===== src/rtl/ap_pass_sequencer.sv =====
// Bit-serial ADD/SUB pass sequencer for the associative processor array.
// Walks A/B bit columns LSB first and issues four compare/write passes per bit.
//
// Ports:
//   clk, rst_In        - clock and synchronous active-high reset
//   start, op, nbits   - request; op 0=ADD (B+=A), 1=SUB (B-=A); width to process
//   busy, done         - operation in flight; one-cycle completion pulse
//   bit_idx            - current A/B column
//   key, mask          - compare key/mask over {C,B,A}
//   pass               - pass number 1..4 (0 when idle or on the clear pass)
//   cmp_en, wr_en      - compare cycle / write cycle strobes
//   wr_data            - {C,B} value written to tagged rows
//
// Optional feature: define AP_CARRY_CLEAR_EN to zero the carry column C with a
// compare-all/write pass before bit 0. Without it C keeps its value, which
// allows multi-word chaining.
module ap_pass_sequencer #(
  parameter int WORD_WIDTH = 16,
  parameter int IDX_W      = $clog2(WORD_WIDTH)
) (
  input  logic             clk,
  input  logic             rst_In,
  input  logic             start,
  input  logic             op,
  input  logic [IDX_W:0]   nbits,
  output logic             busy,
  output logic             done,
  output logic [IDX_W-1:0] bit_idx,
  output logic [2:0]       key,
  output logic [2:0]       mask,
  output logic [2:0]       pass,
  output logic             cmp_en,
  output logic             wr_en,
  output logic [1:0]       wr_data
);

  typedef enum logic [2:0] {
    S_IDLE,
    S_CLR_CMP,
    S_CLR_WR,
    S_CMP,
    S_WR,
    S_DONE
  } state_e;

  localparam int NBW = IDX_W + 1;
  localparam logic [IDX_W:0] NB_MAX = NBW'(WORD_WIDTH);

`ifdef AP_CARRY_CLEAR_EN
  localparam logic CLR_EN = 1'b1;
`else
  localparam logic CLR_EN = 1'b0;
`endif

  state_e           state_q, state_d;
  logic             op_q, op_d;
  logic [IDX_W:0]   nb_q, nb_d;
  logic [IDX_W-1:0] bit_q, bit_d;
  logic [1:0]       pc_q, pc_d;

  logic             busy_q, busy_d;
  logic             done_q, done_d;
  logic [IDX_W-1:0] bit_idx_q, bit_idx_d;
  logic [2:0]       key_q, key_d;
  logic [2:0]       mask_q, mask_d;
  logic [2:0]       pass_q, pass_d;
  logic             cmp_en_q, cmp_en_d;
  logic             wr_en_q, wr_en_d;
  logic [1:0]       wr_data_q, wr_data_d;

  logic [IDX_W:0]   nb_clamp;
  logic             bit_last;
  logic [4:0]       row;

  // {key[2:0], wr_data[1:0]} for each op/pass. The order matters: every
  // write yields a pattern already consumed or left unchanged.
  function automatic logic [4:0] pass_row(input logic sub,
                                          input logic [1:0] p);
    logic [4:0] r;
    r = 5'b0;
    unique case ({sub, p})
      3'b000: r = {3'b011, 2'b10};
      3'b001: r = {3'b001, 2'b01};
      3'b010: r = {3'b100, 2'b01};
      3'b011: r = {3'b110, 2'b10};
      3'b100: r = {3'b001, 2'b11};
      3'b101: r = {3'b011, 2'b00};
      3'b110: r = {3'b110, 2'b00};
      3'b111: r = {3'b100, 2'b11};
      default: r = 5'b0;
    endcase
    return r;
  endfunction

  assign nb_clamp = (nbits > NB_MAX) ? NB_MAX : nbits;
  assign bit_last = ({1'b0, bit_q} + NBW'(1)) >= nb_q;
  assign row      = pass_row(op_q, pc_q);

  always_comb begin
    state_d = state_q;
    op_d    = op_q;
    nb_d    = nb_q;
    bit_d   = bit_q;
    pc_d    = pc_q;
    unique case (state_q)
      S_IDLE: begin
        if (start) begin
          op_d  = op;
          nb_d  = nb_clamp;
          bit_d = '0;
          pc_d  = '0;
          if (nb_clamp == '0)
            state_d = S_DONE;
          else if (CLR_EN)
            state_d = S_CLR_CMP;
          else
            state_d = S_CMP;
        end
      end
      S_CLR_CMP: state_d = S_CLR_WR;
      S_CLR_WR:  state_d = S_CMP;
      S_CMP:     state_d = S_WR;
      S_WR: begin
        if (pc_q != 2'd3) begin
          pc_d    = pc_q + 2'd1;
          state_d = S_CMP;
        end else if (!bit_last) begin
          bit_d   = bit_q + IDX_W'(1);
          pc_d    = '0;
          state_d = S_CMP;
        end else begin
          state_d = S_DONE;
        end
      end
      S_DONE:  state_d = S_IDLE;
      default: state_d = S_IDLE;
    endcase
  end

  // Outputs are decoded from the current state and registered, so they
  // trail the state register by one cycle.
  always_comb begin
    busy_d    = state_q != S_IDLE;
    done_d    = state_q == S_DONE;
    cmp_en_d  = (state_q == S_CMP) || (state_q == S_CLR_CMP);
    wr_en_d   = (state_q == S_WR) || (state_q == S_CLR_WR);
    bit_idx_d = '0;
    key_d     = '0;
    mask_d    = '0;
    pass_d    = '0;
    wr_data_d = '0;
    if (state_q == S_CMP) begin
      key_d  = row[4:2];
      mask_d = 3'b111;
    end
    if (state_q == S_WR)
      wr_data_d = row[1:0];
    if ((state_q == S_CMP) || (state_q == S_WR)) begin
      pass_d    = {1'b0, pc_q} + 3'd1;
      bit_idx_d = bit_q;
    end
  end

  always_ff @(posedge clk) begin
    if (rst_In) begin
      state_q   <= S_IDLE;
      op_q      <= 1'b0;
      nb_q      <= '0;
      bit_q     <= '0;
      pc_q      <= '0;
      busy_q    <= 1'b0;
      done_q    <= 1'b0;
      bit_idx_q <= '0;
      key_q     <= '0;
      mask_q    <= '0;
      pass_q    <= '0;
      cmp_en_q  <= 1'b0;
      wr_en_q   <= 1'b0;
      wr_data_q <= '0;
    end else begin
      state_q   <= state_d;
      op_q      <= op_d;
      nb_q      <= nb_d;
      bit_q     <= bit_d;
      pc_q      <= pc_d;
      busy_q    <= busy_d;
      done_q    <= done_d;
      bit_idx_q <= bit_idx_d;
      key_q     <= key_d;
      mask_q    <= mask_d;
      pass_q    <= pass_d;
      cmp_en_q  <= cmp_en_d;
      wr_en_q   <= wr_en_d;
      wr_data_q <= wr_data_d;
    end
  end

  assign busy    = busy_q;
  assign done    = done_q;
  assign bit_idx = bit_idx_q;
  assign key     = key_q;
  assign mask    = mask_q;
  assign pass    = pass_q;
  assign cmp_en  = cmp_en_q;
  assign wr_en   = wr_en_q;
  assign wr_data = wr_data_q;

endmodule


===== config.mk =====
export PLATFORM = ihp-sg13g2
export DESIGN_NAME = ap_pass_sequencer
export DESIGN_NICKNAME = d
export VERILOG_FILES = /design/src/rtl/ap_pass_sequencer.sv
export SDC_FILE = /design/constraint.sdc
export NUM_CORES = 1
export LEC_CHECK = 0
export BUFFER_PORTS_ARGS = -buffer_cell sg13g2_buf_2
export CAP_MARGIN = 5
export CORE_MARGIN = 20
export CORE_UTILIZATION = 30
export DETAILED_ROUTE_END_ITERATION = 8
export PLACE_DENSITY = 0.56
export SLEW_MARGIN = 0
export SYNTH_ARGS = -nofsm -noshare
export SYNTH_HDL_FRONTEND = slang
export SYNTH_SLANG_ARGS = --single-unit

===== constraint.sdc =====
create_clock -name clk -period 1.65 [get_ports clk]
set_clock_uncertainty 0.2 [all_clocks]
set_input_delay 0.33 -clock clk [delete_from_list [all_inputs] [get_ports clk]]
set_output_delay 0.33 -clock clk [all_outputs]
set_load 0.05 [all_outputs]

==> flow_summary.ini, run 1 <==
[run_status]
status = complete, no violations

[cts]
worstSkewPairLatency_ps = 220
ctsHoldBuffers = 0
cts_root_buf = buf_4
clk_pin_slew_worst_paths_ps = 40
cts_inserted_buffers = 9
clock_sinks = 32
htreeDepth = 3
cts_tree = built
cts.path.max_buffers = 2

[logic_synthesis]
netlist_area_um2 = 2770
ys_seq_area_share_pct = 56.7
synth-seq-cells = 32
netlist-cell-type-count = 28
syn_avg_cell_area_um2 = 16.8
synth_cells = 165
synth-warning-count = 1

[pwr]
vdd_drop_max_mv = 2.63
power.density_nw_per_um2 = 474
leakagePower_uw = 0.338

[route]
wl_um = 4710
via_count = 1201
route.detailed.drc = 0
wl_per_cell_um = 20.5
antenna_left = 0
drt_iter0_markers = 43
first_pass_iters = 4
vias_per_cell = 5.22

[floorplanning]
io_pins = 28
core_area_um2 = 8670
num_tap_cells = 0
fp.dieW_um = 136
start_util_pct = 31.9
die_h_um = 136
dieArea_um2 = 18500
rows = 24

[timing]
tightest_slew_ps = 269
fin_ws_ps = 176
slew_violations = 0
finalHoldViolCount = 0
period_share_pct = 89.4
max_clock_freq_ghz = 0.678
fin_crit_ps = 1470
fanout_violations = 0
final-setup-viol-count = 0
slew-limit-headroom_pct = 89.3
tns_ps = 0
rsz0062_at_grt = false

[cells_and_area]
utilization_pct = 38.7
drive_above_1_share_pct = 16.5
nets = 241
antennaDiodeCount = 0
syn2layout_area_growth_pct = 21.3

[grt]
overflow = 0
antenna_found_initial = 0
grt_pass1_wl_um = 7430
grt_pass1_vias = 1217
grt_max_degree = 9
grt_usage_pct = 3.85

[setup_path]
cp-end-kind = flip-flop
cp_max_fo = 8
path_buf_inv = 0
cp.required_ps = 1550
crit_chain = nand2b_1 -> a221oi_1 -> or4_1 -> and4_1 -> nand4_1 -> nand3_1
cp.arrival_ps = 1370
path_delay_family = simple AND/OR/NAND/NOR gates
slowest_stage = and4_1
start_kind = flip-flop
critPathKind = flip-flop to flip-flop
slowest_delay_ps = 260

[place]
gpl.final_weighted_congestion = 0.488
place.detailed.hpwl_um = 3630
placement.io_buffers = 27
dp_worst_setup_slack_ps = 116

[flow_run]
max_cap_viol_count = 0

[hold_path]
hp-class = input pin to flip-flop
-- stage by stage --
step / hold WS (ps) / cells / area [µm²] / total power (µW)
finish: 77.7 / 230 / 3350 / 1590
global route: 70.8 / 230 / 3350 / 1650
CTS: 66.3 / 229 / 3340 / 1600
detailed placement: 102 / 220 / 3210 / 1230
global placement: 97.2 / 220 / 3210 / 1230
floorplan: 82.9 / 196 / 2990 / 1190
-- worst register-to-register path, stage delays in order (launching register included) --
cell and delay [ps]:
dfrbpq_1 240, nand2b_1 120, a221oi_1 170, or4_1 140
and4_1 260, nand4_1 150, nand3_1 70
-- logic make-up after synthesis --
group | count (synthesis) | share of synthesized area, %
simple gates | 89 | 29.3
flops | 32 | 56.7
compound gates | 20 | 7.15
buf+inv | 19 | 4.53
xor+xnor | 4 | 2.10
other cells | 1 | 0.262
-- synth_stat cells --
cell type	count	area share (%)
dfrbpq_1	32	57
nand2_1	18	4.7
nand3_1	12	3.9
nor3_1	12	3.9
nor2_1	11	2.9
a21oi_1	10	3.3
and2_1	10	3.3
inv_1	10	2.0
buf_1	6	1.6
o21ai_1	6	2.0
nand2b_1	4	1.3
nand3b_1	4	1.8
nor2b_1	4	1.3
buf_2	3	0.98
nand4_1	3	1.2
nor4_1	3	1.2
xor2_1	3	1.6
a221oi_1	2	1.0
and3_1	2	0.92
or2_1	2	0.66
a21o_1	1	0.46
a22oi_1	1	0.39
and4_1	1	0.52
or3_1	1	0.46
or4_1	1	0.52
or4_2	1	0.59
tiehi	1	0.26
xnor2_1	1	0.52
-- sequential cells by signal, summed over array words and instances (netlist names) --
| register | cells |
|---|---|
| bit_idx | 4 |
| state_q | 3 |
| nb_q | 5 |
| wr_data | 2 |
| key | 3 |
| done | 1 |
| pc_q | 2 |
| pass | 3 |
| bit_q | 4 |
| wr_en | 1 |
| cmp_en | 1 |
| busy | 1 |
| op_q | 1 |
| mask | 1 |
-- timing repair --
item,4_1_cts,5_1_grt
endpoints found under the setup margin,0,3
gates resized for setup,0,0
setup buffers,0,1
-- final timing paths --
kind         slack (ps)             startpoint  depth (start not counted)                    end
max                 180  bit_q[1]$_SDFFE_PP0P_                          6  bit_q[2]$_SDFFE_PP0P_
min                  80                     op                          3      op_q$_SDFFE_PP0P_
max reg2reg         180  bit_q[1]$_SDFFE_PP0P_                          6  bit_q[2]$_SDFFE_PP0P_
min reg2reg         110   nb_q[3]$_SDFFE_PP0P_                          2   nb_q[3]$_SDFFE_PP0P_
-- layer usage --
layer | wire length, µm | global-route usage, %
Metal2 | 2370 | 8.53
Metal3 | 2260 | 7.01
Metal4 | 83 | 0
Metal5 | 0 | 0
-- area by class of cell --
class                   count  area, µm²
inverters                  10       54.4
multi-input cells         113       1070
tie cells                  32        232
fillers                   569       5310
flip-flops and latches     32       1570
clock buffers               9        131
repair buffers             34        303
-- cells in the final DEF, fill, tap and decap left out, types with 2 or more instances in the layout --
master    count
dfrbpq_1     32
tiehi        32
buf_2        27
nand2_1      18
nand3_1      12
nor3_1       12
nor2_1       11
inv_1        10
a21oi_1      10
and2_1       10
buf_4        10
o21ai_1       6
buf_1         6
nand3b_1      4
nor2b_1       4
nand2b_1      4
xor2_1        3
nor4_1        3
nand4_1       3
and3_1        2
or2_1         2
a221oi_1      2
-- power breakdown --
group          internal [µW]  switching (µW)  total, µW
clock                    199             170        369
combinational           43.7            86.4        130
sequential              1080            11.2       1090
(Power assumes the default switching activity.)
==> run 2, diff against run 1 <==
--- a/config.mk
+++ b/config.mk
@@ -12,3 +12,4 @@
 export DETAILED_ROUTE_END_ITERATION = 8
-export PLACE_DENSITY = 0.56
+export PLACE_DENSITY = 0.6
+export RECOVER_POWER = 25
 export SLEW_MARGIN = 0
--- a/constraint.sdc
+++ b/constraint.sdc
@@ -4,2 +4,2 @@
 set_output_delay 0.33 -clock clk [all_outputs]
-set_load 0.05 [all_outputs]
+set_load 0.005 [all_outputs]
==> run 2 against run 1 <==
Sequential power barely moved. Power is 0.71% lower. Worst hold slack better by 0.64 ps.
==> flow_summary.ini, run 2 (same netlist as run 1, synthesis figures left out) <==
[run_status]
status = complete, no violations

[route]
via_count = 1236
antenna_left = 0
route.detailed.drc = 0
wl_per_cell_um = 21.1
wl_um = 4840
drt_iter0_markers = 36
first_pass_iters = 4
vias_per_cell = 5.40

[setup_path]
r2r_slack_ps = 90
critPathKind = flip-flop to flip-flop
cp.arrival_ps = 1460
reg2reg_to = bit_q[3]$_SDFFE_PP0P_
crit_path_start = bit_q[1]$_SDFFE_PP0P_
crit_path_end = bit_q[3]$_SDFFE_PP0P_
cp_max_fo = 8
start_kind = flip-flop
ff2ff_path_depth = 6
cp.required_ps = 1550
r2r-start = bit_q[1]$_SDFFE_PP0P_
cp-end-kind = flip-flop

[place]
place_area_um2 = 3210
gpl.final_weighted_congestion = 0.487
placement.io_buffers = 27
place.detailed.hpwl_um = 3640

[cells_and_area]
nFillCells = 562
antennaDiodeCount = 0
syn2layout_area_growth_pct = 20.2
drive_above_1_share_pct = 12.7
utilization_pct = 38.4
nets = 240
final_cell_mix = 32 x dfrbpq_1, 32 x tiehi, 19 x buf_2, 18 x nand2_1, 14 x buf_1
seq_area_um2 = 1570
largest_reg_flops = 5
design_area_um2 = 3320
multiInputGateArea_um2 = 1070
regMostFlops = nb_q

[timing]
tightest_slew_ps = 324
slew_violations = 0
period_share_pct = 94.4
final-setup-viol-count = 0
fanout_violations = 0
finalHoldViolCount = 0
max_clock_freq_ghz = 0.642
rsz0062_at_grt = false
fin_crit_ps = 1560
tns_ps = 0
slew-limit-headroom_pct = 87.1

[flow_run]
max_cap_viol_count = 0

[cts]
cts_setup_buffers = 0
cts_inserted_buffers = 9
clock_sinks = 32
ctsHoldBuffers = 0
cts.path.max_buffers = 2
worstSkewPairLatency_ps = 230
cts_resized = 0
clk_pin_slew_worst_paths_ps = 40
cts_root_buf = buf_4
htreeDepth = 3
cts_tree = built

[floorplanning]
dieArea_um2 = 18500
fp.dieW_um = 136
rows = 24
core_area_um2 = 8670
start_util_pct = 31.9
die_h_um = 136
io_pins = 28
num_tap_cells = 0

[pwr]
vdd_drop_max_mv = 1.71
power_uw = 1580
power.density_nw_per_um2 = 475
leakagePower_uw = 0.343

[grt]
grt_pass1_wl_um = 7790
grt_max_degree = 9
overflow = 0
grt_usage_pct = 4.01
grt_pass1_vias = 1279
antenna_found_initial = 0

[hold_path]
hp-class = input pin to flip-flop
[run 2: changes by cell type in the layout (fill, tap and decap cells not counted)]
cell	before	now
buf_2	27	19
buf_4	10	9
buf_1	6	14
[run 2: metrics by stage]
stage	cells	hold WS (ps)	worst slack, ps
6_report	229	78.4	91.8
5_1_grt	229	73.9	2.07
4_1_cts	229	72.2	121
3_5_place_dp	220	102	137
3_3_place_gp	220	98.6	177
2_1_floorplan	196	82.9	339
[run 2: critical path, stage by stage, from the launching register on]
cell	delay [ps]
dfrbpq_1	240
nand2b_1	120
a221oi_1	170
or4_1	140
nand4_1	290
o21ai_1	170
nand3_1	90
[run 2: worst min-delay path by stage]
| stage | startpoint | end | slack [ps] | cells past startpoint |
|---|---|---|---|---|
| finish | op | op_q$_SDFFE_PP0P_ | 80 | 3 |
| global route | nbits[0] | nb_q[0]$_SDFFE_PP0P_ | 70 | 3 |
| floorplan | pc_q[0]$_SDFFE_PP0P_ | pass[0]$_SDFF_PP0_ | 80 | 1 |
| global placement | nb_q[4]$_SDFFE_PP0P_ | nb_q[4]$_SDFFE_PP0P_ | 100 | 2 |
| detailed placement | nb_q[4]$_SDFFE_PP0P_ | nb_q[4]$_SDFFE_PP0P_ | 100 | 2 |
| CTS | op | op_q$_SDFFE_PP0P_ | 70 | 3 |
[run 2: layout make-up]
| class | count | share of cell area, % |
|---|---|---|
| multi-input combinational | 113 | 32.0 |
| clock buffer | 9 | 3.93 |
| tie | 32 | 6.99 |
| sequential | 32 | 47.2 |
| inverter | 10 | 1.64 |
| timing repair buffer | 33 | 8.24 |
[run 2: per-layer routing]
metal	up-vias	share of wire, %	GRT usage [%]	wire, µm
Metal2	542	49	9.07	2400
Metal1	685	-	-	-
Metal4	0	0.60	0	29
Metal3	9	50	7.15	2420
Metal5	-	0	0	0
[run 2: power breakdown]
group	switching, µW	total [µW]	internal [µW]
logic	66.7	104	37.5
registers	11.5	1090	1080
clock network	184	384	199
==> run 3, diff against run 2 <==
Settings changed: PLACE_DENSITY 0.6 to unset, PLACE_DENSITY_LB_ADDON set to 0.08.
==> run 3 against run 2 <==
Global-route usage about the same. Worst hold slack better by 2.1 ps. Critical path depth stayed put. Non-clock buffer count stayed put. Largest cell class unchanged. Highest routed layer unchanged.
==> flow_summary.ini, run 3 (same netlist as run 1, synthesis figures left out) <==
[run_status]
status = complete, no violations

[cells_and_area]
final_cell_mix = 32 x dfrbpq_1, 32 x tiehi, 19 x buf_2, 18 x nand2_1, 13 x buf_1
regMostFlops = nb_q
drive_above_1_share_pct = 13.1
syn2layout_area_growth_pct = 20.5
nFillCells = 586
utilization_pct = 38.4
largest_reg_flops = 5
antennaDiodeCount = 0
nets = 240

[cts]
cts_tree = built
cts_setup_buffers = 0
clk_pin_slew_worst_paths_ps = 40
worstSkewPairLatency_ps = 220
ctsHoldBuffers = 0
clock_sinks = 32
cts_root_buf = buf_4
htreeDepth = 3
cts.path.max_buffers = 2
cts_inserted_buffers = 9
cts_resized = 0

[timing]
slew_violations = 0
tightest_slew_ps = 274
max_clock_freq_ghz = 0.668
period_share_pct = 90.7
slew-limit-headroom_pct = 89.1
tns_ps = 0
fin_crit_ps = 1500
whs_ps = 80.4
rsz0062_at_grt = false
final-setup-viol-count = 0
fanout_violations = 0
finalHoldViolCount = 0

[route]
wl_per_cell_um = 21.0
route.detailed.drc = 0
drt_iter0_markers = 38
wl_um = 4800
via_count = 1233
vias_per_cell = 5.38
first_pass_iters = 4
antenna_left = 0

[place]
gpl.final_weighted_congestion = 0.472
placement.io_buffers = 27
place.detailed.hpwl_um = 3750

[floorplanning]
io_pins = 28
die_h_um = 136
core_area_um2 = 8670
rows = 24
start_util_pct = 31.9
fp.dieW_um = 136
num_tap_cells = 0
dieArea_um2 = 18500

[setup_path]
start_kind = flip-flop
crit_chain = nand2b_1 -> a221oi_1 -> or4_1 -> and4_1 -> a21o_1 -> nand3_1
cp-end-kind = flip-flop
slowest_delay_ps = 270
critPathKind = flip-flop to flip-flop
cp.required_ps = 1550
cp.arrival_ps = 1400
slowest_stage = and4_1
cp_max_fo = 8

[pwr]
power.density_nw_per_um2 = 472
leakagePower_uw = 0.338
vdd_drop_max_mv = 2.33

[grt]
grt_usage_pct = 3.98
grt_pass1_vias = 1257
antenna_found_initial = 0
grt_max_degree = 9
grt_pass1_wl_um = 7700
overflow = 0

[flow_run]
max_cap_viol_count = 0

[hold_path]
hp-class = input pin to flip-flop
==> run 3: cell types whose count changed in the layout (fill, tap and decap cells not counted) <==
| cell | delta |
|---|---|
| buf_4 | +1 |
| buf_1 | -1 |
==> run 3: power breakdown <==
part	switching, µW	internal [µW]	total [µW]
clock network	174	199	373
registers	11.1	1080	1090
logic	66.3	41.1	107
==> run 3: layout make-up <==
class	instances	area, µm²	area share (%)
tie	32	232	6.97
inverter	10	54.4	1.63
multi-input combinational	113	1070	32.0
timing repair buffer	33	281	8.44
clock buffer	9	131	3.92
sequential	32	1570	47.1
==> run 3: critical path, delay by kind of cell, from the launching register on <==
family / cells / cell delay [ps]
AO/OA/AOI/OAI: 2 / 330
flip-flops: 1 / 230
AND/OR/NAND/NOR: 4 / 610
==> run 3: path summary, 6_finish.rpt <==
path	from	endpoint	slack (ps)	cells past startpoint
setup / recovery	bit_q[1]$_SDFFE_PP0P_	bit_q[1]$_SDFFE_PP0P_	150	6
hold / removal	op	op_q$_SDFFE_PP0P_	80	3
setup reg to reg	bit_q[1]$_SDFFE_PP0P_	bit_q[1]$_SDFFE_PP0P_	150	6
hold reg to reg	nb_q[2]$_SDFFE_PP0P_	nb_q[2]$_SDFFE_PP0P_	120	2
==> run 3: per-stage QoR <==
stage               worst slack, ps  instances  cell area [µm²]  power (µW)
floorplan                       339        196             2990        1170
global placement                177        219             3200        1210
detailed placement              103        219             3200        1210
CTS                            97.1        228             3330        1590
global route                   14.0        229             3330        1640
finish                          153        229             3330        1570
==> run 3: per-layer routing <==
metal / track usage (%) / wire length, µm / vias up
Metal1: - / - / 680
Metal2: 10.3 / 2520 / 535
Metal3: 6.13 / 2180 / 18
Metal4: 0 / 92 / 0
Metal5: 0 / 0 / -
